--- src/rtl/axi_lite_cfg_slave.sv ---
// rtl/axi_lite_cfg_slave.sv - AXI4-Lite config register slave with start/done handshake
// Optional CFG_SHADOW_EN: user register writes are staged and applied to cfg_regs on start.
module axi_lite_cfg_slave #(
   parameter int NUM_REGS = 8,
   parameter int ADDR_LSB = 2
) (
   input  logic                    clock,
   input  logic                    reset_n,
   input  logic [31:0]             AWADDR,
   input  logic                    AWVALID,
   output logic                    AWREADY,
   input  logic [31:0]             WDATA,
   input  logic [3:0]              WSTRB,
   input  logic                    WVALID,
   output logic                    WREADY,
   output logic [1:0]              BRESP,
   output logic                    BVALID,
   input  logic                    BREADY,
   input  logic [31:0]             ARADDR,
   input  logic                    ARVALID,
   output logic                    ARREADY,
   output logic [31:0]             RDATA,
   output logic [1:0]              RRESP,
   output logic                    RVALID,
   input  logic                    RREADY,
   input  logic                    done_in,
   output logic                    start_out,
   output logic [32*NUM_REGS-1:0]  cfg_regs
);
   localparam logic [1:0]  RESP_OKAY   = 2'b00;
   localparam logic [1:0]  RESP_SLVERR = 2'b10;
   localparam logic [7:0]  WORD_CTRL   = 8'h00;
   localparam logic [7:0]  WORD_STATUS = 8'h01;
   localparam logic [7:0]  WORD_ID     = 8'h02;
   localparam logic [8:0]  USER_FIRST  = 9'd4;
   localparam logic [8:0]  USER_END    = 9'(4 + NUM_REGS);
   localparam logic [31:0] ID_VALUE    = 32'h4346_0000 | 32'(NUM_REGS);

   logic [7:0]  aw_word_q;
   logic [31:0] w_data_q;
   logic [3:0]  w_strb_q;
   logic [31:0] user_q [NUM_REGS];
   logic        done_q;
   logic        busy_q;

   logic        aw_hs, w_hs, b_hs, ar_hs, r_hs;
   logic        commit;
   logic [7:0]  wr_word, rd_word;
   logic [31:0] wr_data;
   logic [3:0]  wr_strb;
   logic        wr_user, wr_ok;
   logic        start_c, done_clr_c;
   logic [31:0] rd_data_c;
   logic        rd_ok_c;
   logic        unused_addr;

   function automatic logic [31:0] byte_merge(input logic [31:0] old_val,
                                              input logic [31:0] data,
                                              input logic [3:0]  strb);
      logic [31:0] res;
      res = old_val;
      for (int b = 0; b < 4; b++) begin
         if (strb[b]) res[8*b +: 8] = data[8*b +: 8];
      end
      return res;
   endfunction

   assign unused_addr = ^{AWADDR, ARADDR};

   assign aw_hs   = AWVALID & AWREADY;
   assign w_hs    = WVALID & WREADY;
   assign b_hs    = BVALID & BREADY;
   assign ar_hs   = ARVALID & ARREADY;
   assign r_hs    = RVALID & RREADY;
   assign ARREADY = ~RVALID;

   // A dropped READY means the beat is held; otherwise use the live bus so a
   // same-cycle AW/W pair commits immediately.
   assign wr_word = AWREADY ? AWADDR[ADDR_LSB+7:ADDR_LSB] : aw_word_q;
   assign wr_data = WREADY ? WDATA : w_data_q;
   assign wr_strb = WREADY ? WSTRB : w_strb_q;
   assign commit  = (aw_hs | ~AWREADY) & (w_hs | ~WREADY) & ~BVALID;

   assign wr_user    = ({1'b0, wr_word} >= USER_FIRST) && ({1'b0, wr_word} < USER_END);
   assign wr_ok      = (wr_word == WORD_CTRL) || (wr_word == WORD_STATUS) || wr_user;
   assign start_c    = commit && (wr_word == WORD_CTRL) && wr_strb[0] && wr_data[0];
   assign done_clr_c = commit && (wr_word == WORD_STATUS) && wr_strb[0] && wr_data[0];

   always_ff @(posedge clock or negedge reset_n) begin
      if (!reset_n) begin
         AWREADY   <= 1'b1;
         WREADY    <= 1'b1;
         BVALID    <= 1'b0;
         BRESP     <= RESP_OKAY;
         aw_word_q <= '0;
         w_data_q  <= '0;
         w_strb_q  <= '0;
      end else begin
         if (aw_hs) begin
            AWREADY   <= 1'b0;
            aw_word_q <= AWADDR[ADDR_LSB+7:ADDR_LSB];
         end
         if (w_hs) begin
            WREADY   <= 1'b0;
            w_data_q <= WDATA;
            w_strb_q <= WSTRB;
         end
         if (commit) begin
            BVALID <= 1'b1;
            BRESP  <= wr_ok ? RESP_OKAY : RESP_SLVERR;
         end else if (b_hs) begin
            BVALID  <= 1'b0;
            AWREADY <= 1'b1;
            WREADY  <= 1'b1;
         end
      end
   end

   always_ff @(posedge clock or negedge reset_n) begin
      if (!reset_n) begin
         start_out <= 1'b0;
         busy_q    <= 1'b0;
         done_q    <= 1'b0;
         for (int i = 0; i < NUM_REGS; i++) user_q[i] <= '0;
      end else begin
         start_out <= start_c;
         if (start_c)      busy_q <= 1'b1;
         else if (done_in) busy_q <= 1'b0;
         // A completion arriving with a W1C keeps DONE set.
         if (done_in)         done_q <= 1'b1;
         else if (done_clr_c) done_q <= 1'b0;
         for (int i = 0; i < NUM_REGS; i++) begin
            if (commit && (wr_word == 8'(4 + i)))
               user_q[i] <= byte_merge(user_q[i], wr_data, wr_strb);
         end
      end
   end

   assign rd_word = ARADDR[ADDR_LSB+7:ADDR_LSB];

   always_comb begin
      rd_data_c = '0;
      rd_ok_c   = 1'b1;
      case (rd_word)
         WORD_CTRL:   rd_data_c = '0;
         WORD_STATUS: rd_data_c = {30'b0, busy_q, done_q};
         WORD_ID:     rd_data_c = ID_VALUE;
         default: begin
            rd_ok_c = 1'b0;
            for (int i = 0; i < NUM_REGS; i++) begin
               if (rd_word == 8'(4 + i)) begin
                  rd_data_c = user_q[i];
                  rd_ok_c   = 1'b1;
               end
            end
         end
      endcase
   end

   always_ff @(posedge clock or negedge reset_n) begin
      if (!reset_n) begin
         RVALID <= 1'b0;
         RDATA  <= '0;
         RRESP  <= RESP_OKAY;
      end else if (ar_hs) begin
         RVALID <= 1'b1;
         RDATA  <= rd_data_c;
         RRESP  <= rd_ok_c ? RESP_OKAY : RESP_SLVERR;
      end else if (r_hs) begin
         RVALID <= 1'b0;
      end
   end

`ifdef CFG_SHADOW_EN
   logic [31:0] live_q [NUM_REGS];

   always_ff @(posedge clock or negedge reset_n) begin
      if (!reset_n) begin
         for (int i = 0; i < NUM_REGS; i++) live_q[i] <= '0;
      end else if (start_c) begin
         for (int i = 0; i < NUM_REGS; i++) live_q[i] <= user_q[i];
      end
   end

   for (genvar g = 0; g < NUM_REGS; g++) begin : g_cfg_shadow
      assign cfg_regs[32*g +: 32] = live_q[g];
   end
`else
   for (genvar g = 0; g < NUM_REGS; g++) begin : g_cfg_direct
      assign cfg_regs[32*g +: 32] = user_q[g];
   end
`endif

endmodule

--- config.mk ---
export PLATFORM = asap7
export DESIGN_NAME = axi_lite_cfg_slave
export DESIGN_NICKNAME = d
export VERILOG_FILES = /design/src/rtl/axi_lite_cfg_slave.sv
export SDC_FILE = /design/constraint.sdc
export NUM_CORES = 1
export LEC_CHECK = 0
export BUFFER_PORTS_ARGS = -buffer_cell BUFx4_ASAP7_75t_R
export CORE_AREA = 1 1 26.5 31.7
export CORNER = BC
export DETAILED_ROUTE_END_ITERATION = 8
export DIE_AREA = 0 0 27.5 32.7
export PLACE_DENSITY = 0.68
export SLEW_MARGIN = 25
export SYNTH_ARGS = -nofsm -noshare
export SYNTH_HDL_FRONTEND = slang
export SYNTH_SLANG_ARGS = --single-unit
--- constraint.sdc ---
# times in ps, capacitances in fF
create_clock -name clock -period 220 [get_ports clock]
set_clock_uncertainty 15 [all_clocks]
set_input_delay 33 -clock clock [delete_from_list [all_inputs] [get_ports clock]]
set_output_delay 33 -clock clock [all_outputs]
set_load 0.5 [all_outputs]
==> results of run 1 <==
[kinds of logic after synthesis]
family | after synthesis | synth area share, %
flip-flops | 341 | 48.0
AND/OR/NAND/NOR | 480 | 18.7
AO/OA/AOI/OAI | 553 | 22.8
buffers and inverters | 510 | 10.5
other | 2 | 0.0325
[Yosys cell counts]
| library cell | instances | area, um^2 |
|---|---|---|
| AOI21x1 | 9 | 1.05 |
| OR3x2 | 1 | 0.102 |
| OA22x2 | 55 | 8.02 |
| INVx1 | 339 | 14.8 |
| OA221x2 | 1 | 0.233 |
| BUFx6f | 5 | 0.729 |
| AO32x1 | 2 | 0.233 |
| BUFx3 | 40 | 3.50 |
| OAI21x1 | 13 | 1.52 |
| NOR2x2 | 2 | 0.292 |
| AO31x2 | 1 | 0.233 |
| OR5x1 | 198 | 23.1 |
| NOR3x1 | 3 | 0.481 |
| NAND2x1 | 25 | 2.19 |
| AO22x1 | 2 | 0.262 |
| OR2x2 | 12 | 1.05 |
| DFFASRHQNx1 | 341 | 129 |
| OR4x1 | 77 | 7.86 |
| NAND3x1 | 1 | 0.160 |
| AND2x2 | 53 | 4.64 |
| OR3x1 | 16 | 1.40 |
| OA21x2 | 283 | 28.9 |
| AOI22x1 | 23 | 3.35 |
| AND5x2 | 1 | 0.292 |
| AND4x2 | 20 | 2.33 |
| OAI22x1 | 15 | 2.19 |
| INVx2 | 1 | 0.0583 |
| AO21x2 | 1 | 0.102 |
| NOR2x1 | 12 | 1.05 |
| AND2x4 | 1 | 0.146 |
| TIELOx1 | 1 | 0.0437 |
| OA222x2 | 13 | 2.27 |
| TIEHIx1 | 1 | 0.0437 |
| AO221x1 | 2 | 0.292 |
| AND3x1 | 44 | 3.85 |
| OA211x2 | 34 | 3.97 |
| AND4x1 | 14 | 1.43 |
| AO21x1 | 99 | 8.66 |
| BUFx4f | 2 | 0.233 |
| BUFx2 | 123 | 8.97 |
[layer usage]
layer / track usage [%] / up-vias / share of wire [%]
M7: 0 / - / 0
M1: - / 8241 / -
M2: 29.6 / 13700 / 31
M3: 25.6 / 2898 / 47
M5: 3.28 / 8 / 4.2
M6: 0 / 0 / 0.059
M4: 5.16 / 375 / 17
[cell type report]
| type | instances | area, um^2 | area share (%) |
|---|---|---|---|
| repair buffers | 713 | 73.7 | 20.4 |
| tie cells | 343 | 15.0 | 4.15 |
| multi-input cells | 1034 | 113 | 31.2 |
| clock inverters | 4 | 0.292 | 0.0807 |
| clock buffers | 29 | 7.17 | 1.99 |
| inverters | 340 | 15.0 | 4.15 |
| flip-flops and latches | 341 | 129 | 35.8 |
| well taps | 283 | 8.25 | 2.28 |
[how the worst max path moves through the flow]
stage / slack, ps / depth (start not counted) / to
2_1_floorplan: -20 / 7 / cfg_regs[152]$_DFFE_PN0P_
5_1_grt: -31 / 7 / cfg_regs[241]$_DFFE_PN0P_
3_3_place_gp: -32 / 7 / RDATA[0]$_DFFE_PN0P_
3_5_place_dp: -34 / 7 / RDATA[1]$_DFFE_PN0P_
4_1_cts: -23 / 8 / cfg_regs[169]$_DFFE_PN0P_
6_report: -31 / 7 / cfg_regs[241]$_DFFE_PN0P_
[registers in the layout, summed over array words and instances (netlist names)]
register   flops
w_strb_q       4
start_out      1
WREADY         1
RDATA         32
cfg_regs     256
BRESP          1
w_data_q      32
BVALID         1
aw_word_q      8
AWREADY        1
RRESP          1
RVALID         1
done_q         1
busy_q         1
[stage by stage]
stage | std cells | util, % | setup WS, ps | power (uW)
2_1_floorplan | 2227 | - | -20.1 | 6880
3_3_place_gp | 2884 | 43.5 | -32.1 | 9150
3_5_place_dp | 2884 | 43.5 | -33.8 | 9210
4_1_cts | 3078 | 46.3 | -23.5 | 11200
5_1_grt | 3087 | 46.5 | -30.9 | 11600
6_report | 3087 | 46.5 | -31.3 | 11300
[power groups by stage]
stage          registers, uW  clock network [uW]  logic (uW)
2_1_floorplan           3550                   0        3330
4_1_cts                 3600                1750        5850
6_report                3610                1750        5980
5_1_grt                 3640                1810        6160
3_3_place_gp            3640                   0        5510
3_5_place_dp            3650                   0        5560
[tightest hold or removal path: cells and delay by family]
kind / cells / cell delay (ps)
AO/OA/AOI/OAI: 1 / 13
AND/OR/NAND/NOR: 1 / 11
buffers and inverters: 3 / 43
[placed cells by master, fill, tap and decap left out, drive strengths merged, types with 25 or more instances in the layout]
master and instances:
BUF 742, INV 344, DFFASRHQN 341, TIEHI 341, OA21 283, OR5 198
AO21 100, OR4 77, OA22 55, AND2 55, AND3 44, OA211 34
AND4 34, NAND2 25
[timing repair]
item | 4_1_cts | 5_1_grt
setup buffers | 15 | 7
gates cloned | 8 | 4
endpoints found under the setup margin | 261 | 261
pin swaps | 62 | 18
hold endpoints to repair | 305 | 0
hold buffers | 139 | 0
gates resized for setup | 63 | 19
==> impl_metrics.csv, run 1 <==
group,metric,value,unit
sta,setup_violations,259,
setup_path,r2r_slack,-31,ps
setup_path,worstReg2RegEnd,"cfg_regs[241]$_DFFE_PN0P_",
cells_and_area,fill_cells,3891,
synth,yosysUniqueCellTypes,40,
setup_path,crit_chain,"BUFx6f -> AND5x2 -> AO21x2 -> OA21x2 -> BUFx6f -> AND4x2 -> OA21x2",
sta,slew_headroom,46.9,%
setup_path,worstPathRequired,257,ps
drt,drt_iter0_drc,722,
setup_path,cpPeakStageDelay,43,ps
drt,wl_m4,1.76,mm
setup_path,r2r-start,"AWREADY$_DFF_PN1_",
floorplanning,pin_count,406,
sta,rsz0062_at_grt,"true",
sta,max_freq,3980,MHz
synth,synthCells,1886,
placement,globalplace.congestion,0.630,
drt,wl_m3,4.78,mm
sta,finalHoldViolCount,0,
sta,worst_pin_slew,170,ps
floorplanning,die_w,27.5,um
drt,drt-total-wl,10.2,mm
clock_tree,cts_buffers,19,
setup_path,critPathLaunch,"AWREADY$_DFF_PN1_",
setup_path,slowest_stage,"DFFASRHQNx1",
worst_hold_path,hp-start,"WDATA[0]",
setup_path,critPathBufInv,2,
power,switching_power,4350,uW
synth,yosysWarningCount,1,
floorplanning,die_height,32.7,um
power,p_int,7000,uW
setup_path,critPathKind,"register to register",
cells_and_area,area_delta_synth_final,34.1,%
clock_tree,clkTransAtPathRegs,16,ps
drt,vias_per_cell,8.15,
drt,routedWlPerCell,3.30,um
drt,drc,0,
global_route,overflow,0,
sta,finalWorstSetupSlack,-31.3,ps
setup_path,reg2reg_depth,7,
floorplanning,die_area,899,um^2
power,p_sw_share,38.3,%
drt,ant_nets,0,
drt,wl_m2,3.20,mm
synth,syn-cell-area,269,um^2
setup_path,path_delay_family,"compound AO/OA/AOI/OAI gates",
drt,drt_pass1_iterations,5,
sta,min_period_over_period,114,%
sta,tns,-6069,ps
worst_hold_path,hold-path-cell-count,5,
sta,layout_min_cycle_time,251,ps
floorplanning,row_count,113,
run_status,status,"finished, violations left",
global_route,grt_max_degree,62,
placement,port_buffers,355,
sta,holdWs,2.72,ps
cells_and_area,final_cell_area,361,um^2
worst_hold_path,whs_endpoint,"w_data_q[0]$_DFFE_PN0P_",
floorplanning,core-area,776,um^2
cells_and_area,final_nets,2900,
run_status,failed_checks,"negative setup slack",
global_route,grt_pass1_wl,14.3,mm
placement,place_area,337,um^2
floorplanning,initial_core_util,34.7,%
clock_tree,cts_max_level,1,
synth,syn_avg_cell_area,0.143,um^2
global_route,grt_usage,13.0,%
clock_tree,cts.sinks,341,
placement,dpl.hpwl,7.40,mm
power,leakagePower,0.213,uW
power,pwr_density_cell,31400,nW/um^2
worst_hold_path,hold_class,"input port to register",
setup_path,arrival,288,ps
clock_tree,cts_root_buf,"BUFx8",
clock_tree,cts_buffer_depth,3,
setup_path,startpoint_type,"register",
power,power.share.combinational,52.7,%
clock_tree,cts_tree,"built",
power,p_clk_share,15.5,%
power,ir_drop,10.1,mV
setup_path,cp_max_fo,8,
power,p_seq_share,31.8,%
global_route,grt_pass1_vias,21700,
synth,yosysSeqAreaShare,48.0,%
cells_and_area,diodes,0,
flow_run,cap_violations,0,
setup_path,end_kind,"register",
synth,ys_ff_latch,341,
cells_and_area,drive_above_1_share,44.8,%
sta,finalMaxSlewViolations,0,
clock_tree,clock_latency,70,ps
drt,num_vias,25200,
Note: power is estimated with default switching activity, not from simulation.
==> run 2: changes to the inputs <==
==> constraint.sdc (replaced) <==
# times in ps, capacitances in fF
create_clock -name clock -period 220 [get_ports clock]
set_clock_uncertainty 15 [all_clocks]
set_input_delay 0 -clock clock [delete_from_list [all_inputs] [get_ports clock]]
set_output_delay 0 -clock clock [all_outputs]
set_load 0.5 [all_outputs]
==> run 2 against run 1 <==
- the flow still finishes with violations (negative setup slack)
- cell area rose by 2.4%
- count of clock-buffer cells in the layout fell by 1
- critical endpoint is now cfg_regs[151]$_DFFE_PN0P_
- sequential share of layout area fell by 0.83 points
- highest routed layer is now M5
==> impl_metrics.csv, run 2 (synthesized netlist as in run 1, its figures left out) <==
group,metric,value,unit
drt,ant_nets,0,
run_status,failed_checks,"negative setup slack",
run_status,status,"finished, violations left",
worst_hold_path,hold_class,"input port to register",
floorplanning,core-area,776,um^2
drt,drt_iter0_drc,754,
power,total_power,11400,uW
drt,routedWlPerCell,3.12,um
setup_path,cp_max_fo,10,
floorplanning,die_height,32.7,um
sta,finalHoldViolCount,0,
clock_tree,cts_buffer_depth,3,
setup_path,worstPathRequired,267,ps
setup_path,arrival,296,ps
power,pwr_density_cell,30900,nW/um^2
clock_tree,cts_root_buf,"BUFx8",
sta,holdWs,4.34,ps
drt,drc,0,
global_route,grt_pass1_wl,14.2,mm
clock_tree,cts_max_level,1,
sta,finalWorstSetupSlack,-28.4,ps
cells_and_area,diodes,0,
clock_tree,cts.sinks,341,
sta,layout_min_cycle_time,248,ps
drt,vias_per_cell,7.93,
global_route,grt_pass1_vias,22300,
sta,tns,-5912,ps
setup_path,r2r_slack,-28,ps
sta,min_period_over_period,113,%
setup_path,reg2reg_depth,8,
sta,rsz0062_at_grt,"true",
drt,drt-total-wl,10.1,mm
setup_path,end_kind,"register",
placement,globalplace.congestion,0.629,
cells_and_area,final_common_cell,"BUFx4",
cells_and_area,final_cell_mix,"BUFx4, DFFASRHQNx1, TIEHIx1, INVx1, BUFx2",
global_route,overflow,0,
power,ir_drop,9.61,mV
cells_and_area,final_nets,3041,
floorplanning,pin_count,406,
sta,setup_violations,258,
cells_and_area,area_delta_synth_final,37.3,%
clock_tree,clkTransAtPathRegs,16,ps
floorplanning,row_count,113,
sta,worst_pin_slew,150,ps
global_route,grt_usage,12.8,%
floorplanning,die_area,899,um^2
cells_and_area,drive_above_1_share,47.2,%
clock_tree,clock_latency,70,ps
power,leakagePower,0.214,uW
drt,num_vias,25600,
clock_tree,cts_buffers,19,
setup_path,startpoint_type,"register",
sta,finalMaxSlewViolations,0,
cells_and_area,largest_reg_flops,256,
floorplanning,initial_core_util,34.7,%
global_route,grt_max_degree,86,
setup_path,critPathKind,"register to register",
floorplanning,die_w,27.5,um
worst_hold_path,hold-path-cell-count,9,
sta,max_freq,4030,MHz
placement,dpl.hpwl,7.30,mm
placement,place_area,333,um^2
sta,slew_headroom,53.2,%
flow_run,cap_violations,0,
cells_and_area,final_cell_area,370,um^2
drt,drt_pass1_iterations,6,
clock_tree,cts_tree,"built",
placement,port_buffers,355,
[run 2: repair_timing]
action / 4_1_cts / 5_1_grt
setup buffers: 7 / 3
endpoints found under the hold margin: 681 / 0
cloned: 4 / 9
pin swaps: 26 / 38
setup endpoints to repair: 275 / 261
gates resized for setup: 29 / 34
hold buffers: 320 / 0
[run 2: area by class of cell]
type	count	area, um^2
inverters	340	14.9
clock buffers	28	7.26
well taps	283	8.25
repair buffers	854	81.8
multi-input cells	1034	112
clock inverters	5	0.904
flip-flops and latches	341	129
fillers	3891	406
tie cells	343	15.0
[run 2: through the flow]
stage               utilization, %  instances  setup slack (ps)
CTS                           47.3       3217             -27.4
detailed placement            42.9       2853             -21.0
global placement              42.9       2853             -19.1
floorplan                        -       2227             -20.1
finish                        47.6       3228             -28.4
global route                  47.6       3228             -31.6
[run 2: worst paths after layout]
path / start / endpoint
min in group asynchronous: reset_n / cfg_regs[211]$_DFFE_PN0P_
max reg2reg: AWREADY$_DFF_PN1_ / cfg_regs[151]$_DFFE_PN0P_
min: RREADY / RVALID$_DFFE_PN0P_
max: AWREADY$_DFF_PN1_ / cfg_regs[151]$_DFFE_PN0P_
min reg2reg: RDATA[25]$_DFFE_PN0P_ / RDATA[25]$_DFFE_PN0P_
max in group asynchronous: reset_n / cfg_regs[162]$_DFFE_PN0P_
[run 2: worst max-delay path: stages (launching register included)]
cell,delay [ps]
DFFASRHQNx1,46
BUFx6f,18
AND5x2,24
AO21x2,23
OAI21x1,17
BUFx6f,20
BUFx12f,20
OR5x1,33
OA21x2,14
[run 2: metal layers]
metal	track usage [%]	wire [um]	vias to the layer above
M3	26.8	5000	2710
M5	2.99	379	0
M6	0	0	0
M7	0	0	-
M1	-	-	8525
M2	28.8	3100	14100
M4	3.91	1590	319
[run 2: report_power, final]
group          leakage [uW]  switching (uW)  total, uW  internal (uW)
Clock               0.00752             869       1810            939
Sequential           0.0357             511       3580           3070
Combinational         0.170            3010       6040           3030
Total                 0.214            4390      11400           7040
==> run 3: changes to the inputs <==
--- a/config.mk
+++ b/config.mk
@@ -9,4 +9,5 @@
 export CORE_AREA = 1 1 26.5 31.7
 export CORNER = BC
+export CTS_BUF_LIST = BUFx8_ASAP7_75t_R
 export DETAILED_ROUTE_END_ITERATION = 8
 export DIE_AREA = 0 0 27.5 32.7
==> constraint.sdc (replaced) <==
# times in ps, capacitances in fF
create_clock -name clock -period 220 [get_ports clock]
set_clock_uncertainty 15 [all_clocks]
set_input_delay 11 -clock clock [delete_from_list [all_inputs] [get_ports clock]]
set_output_delay 11 -clock clock [all_outputs]
set_load 0.5 [all_outputs]
==> run 3 against run 2 <==
- the flow finishes with violations (negative hold slack, negative setup slack)
- global-route usage increased by 0.11 points
- hold slack got worse by 5.6 ps
- register-to-register slack about the same
- combinational power increased by 4.6%
- sequential share of layout area decreased by 0.11 points
- worst setup slack improved by 0.17 ps
- first-iteration DRC count decreased by 9.9%
- sequential power about the same
- routed wire length increased by 1.0%
- fmax about the same
- clock power increased by 7%
==> impl_metrics.csv, run 3 (synthesized netlist as in run 1, its figures left out) <==
group,metric,value,unit
run_status,status,"finished, violations left",
run_status,failed_checks,"negative hold slack, negative setup slack",
drt,num_vias,25500,
setup_path,crit_top_cell,"BUFx6f",
sta,finalMaxSlewViolations,0,
setup_path,arrival,294,ps
drt,ant_nets,0,
floorplanning,row_count,113,
cells_and_area,fill_cells,3903,
placement,placedCellCount,2863,
global_route,grt_max_degree,67,
setup_path,r2r_slack,-28,ps
flow_run,cap_violations,0,
clock_tree,cts_tree,"built",
sta,finalHoldViolCount,2,
global_route,overflow,0,
floorplanning,die_w,27.5,um
sta,setup_violations,272,
placement,port_buffers,355,
drt,drt-total-wl,10.2,mm
setup_path,worst-path-stages,8,
sta,worst_pin_slew,147,ps
setup_path,critPathKind,"register to register",
setup_path,critPathBufInv,4,
cells_and_area,multi_input_area,112,um^2
setup_path,worstReg2RegEnd,"cfg_regs[57]$_DFFE_PN0P_",
sta,holdWs,-1.23,ps
power,p_clk_share,16.4,%
clock_tree,cts_buffer_depth,3,
cells_and_area,diodes,0,
power,p_int,7340,uW
floorplanning,core-area,776,um^2
setup_path,critPathCapture,"cfg_regs[57]$_DFFE_PN0P_",
setup_path,cpPeakStageDelay,46,ps
cells_and_area,final_nets,3016,
clock_tree,clkTransAtPathRegs,14,ps
setup_path,startpoint_type,"register",
sta,slew_headroom,54.2,%
power,p_seq_share,30.3,%
cells_and_area,final_cell_mix,"BUFx4, INVx1, DFFASRHQNx1, TIEHIx1, OA21x2",
setup_path,worstPathRequired,266,ps
clock_tree,cts_max_level,2,
power,leakagePower,0.219,uW
placement,place_area,334,um^2
sta,rsz0062_at_grt,"true",
setup_path,r2r-start,"AWREADY$_DFF_PN1_",
power,p_sw_share,38.0,%
placement,globalplace.congestion,0.617,
setup_path,path_delay_family,"simple AND/OR/NAND/NOR gates",
cells_and_area,area_delta_synth_final,37.7,%
placement,dpl.hpwl,7.37,mm
setup_path,crit_chain,"BUFx6f -> BUFx3 -> AND2x2 -> OR3x2 -> BUFx6f -> BUFx6f -> OR5x1 -> OA21x2",
setup_path,cp_max_fo,13,
sta,max_freq,4030,MHz
cells_and_area,drive_above_1_share,46.7,%
sta,min_period_over_period,113,%
floorplanning,die_height,32.7,um
global_route,grt_usage,12.9,%
sta,finalWorstSetupSlack,-28.2,ps
clock_tree,cts_root_buf,"BUFx8",
setup_path,slowest_stage,"DFFASRHQNx1",
global_route,grt_pass1_vias,22400,
worst_hold_path,hold_class,"input port to asynchronous set/reset pin",
setup_path,end_kind,"register",
cells_and_area,final_cell_area,371,um^2
power,power.share.combinational,53.4,%
setup_path,reg2reg_depth,8,
drt,vias_per_cell,7.92,
setup_path,critPathLaunch,"AWREADY$_DFF_PN1_",
drt,drc,0,
cells_and_area,largest_reg_flops,256,
cells_and_area,final_cells,3222,
floorplanning,pin_count,406,
clock_tree,clock_latency,68,ps
drt,routedWlPerCell,3.16,um
drt,drt_iter0_drc,679,
clock_tree,cts.sinks,341,
global_route,grt_pass1_wl,14.2,mm
floorplanning,initial_core_util,34.7,%
drt,drt_pass1_iterations,5,
clock_tree,cts_buffers,41,
sta,layout_min_cycle_time,248,ps
power,switching_power,4500,uW
floorplanning,die_area,899,um^2
power,pwr_density_cell,31900,nW/um^2
cells_and_area,seqCellArea,129,um^2
power,ir_drop,9.21,mV
cells_and_area,final_common_cell,"BUFx4",
==> run 3: how the worst min path moves through the flow <==
stage / end / start / slack [ps]
after floorplan: AWREADY$_DFF_PN1_ / reset_n / -30
after global placement: RDATA[21]$_DFFE_PN0P_ / reset_n / 3
after detailed placement: RDATA[21]$_DFFE_PN0P_ / reset_n / 3
after CTS: BRESP[1]$_DFFE_PN0P_ / AWADDR[3] / 0.03
after global routing: cfg_regs[50]$_DFFE_PN0P_ / reset_n / 1
final: cfg_regs[50]$_DFFE_PN0P_ / reset_n / -1
==> run 3: stage by stage <==
step / util (%) / setup TNS (ps) / hold slack (ps) / setup WS, ps / power, uW
detailed placement: 43.1 / -5160 / 3.15 / -22.0 / 9150
CTS: 47.1 / -4702 / 0.0289 / -22.4 / 11600
floorplan: - / -2599 / -29.8 / -20.1 / 6880
global route: 47.8 / -6800 / 0.964 / -31.4 / 12100
finish: 47.8 / -5663 / -1.23 / -28.2 / 11800
global placement: 43.1 / -4674 / 3.28 / -19.7 / 9100
==> run 3: routing by layer <==
metal	GRT usage, %	share of wire (%)	wire, um	vias to the layer above
M6	0	0	0	2
M4	4.39	16	1650	364
M3	26.2	48	4920	2708
M7	0	0.029	3	-
M5	3.97	4.8	493	2
M1	-	-	-	8491
M2	28.8	31	3110	14000
==> run 3: worst min-delay path, cell delays in order <==
cell and delay [ps]:
BUFx2 10, BUFx2 11, BUFx2 12, BUFx8 16, BUFx2 47
==> run 3: repair_timing <==
action | in CTS | in global routing
setup endpoints to repair | 259 | 261
setup buffers | 10 | 22
hold buffers | 238 | 0
hold endpoints to repair | 461 | 0
cloned | 7 | 14
gates resized for setup | 51 | 66
pin swaps | 34 | 49
==> run 3: layout make-up <==
cell class	count	share of cell area (%)
tie cells	343	4.04
inverters	340	4.03
well taps	283	2.22
flip-flops and latches	341	34.8
repair buffers	808	21.9
clock buffers	48	2.26
multi-input cells	1033	30.3
clock inverters	26	0.405
==> run 3: power by group through the flow <==
stage / registers [uW] / clock network, uW / logic [uW]
after floorplan: 3550 / 0 / 3330
after global placement: 3610 / 0 / 5490
after detailed placement: 3620 / 0 / 5530
after CTS: 3580 / 1930 / 6060
after global routing: 3620 / 2010 / 6510
final: 3580 / 1940 / 6320
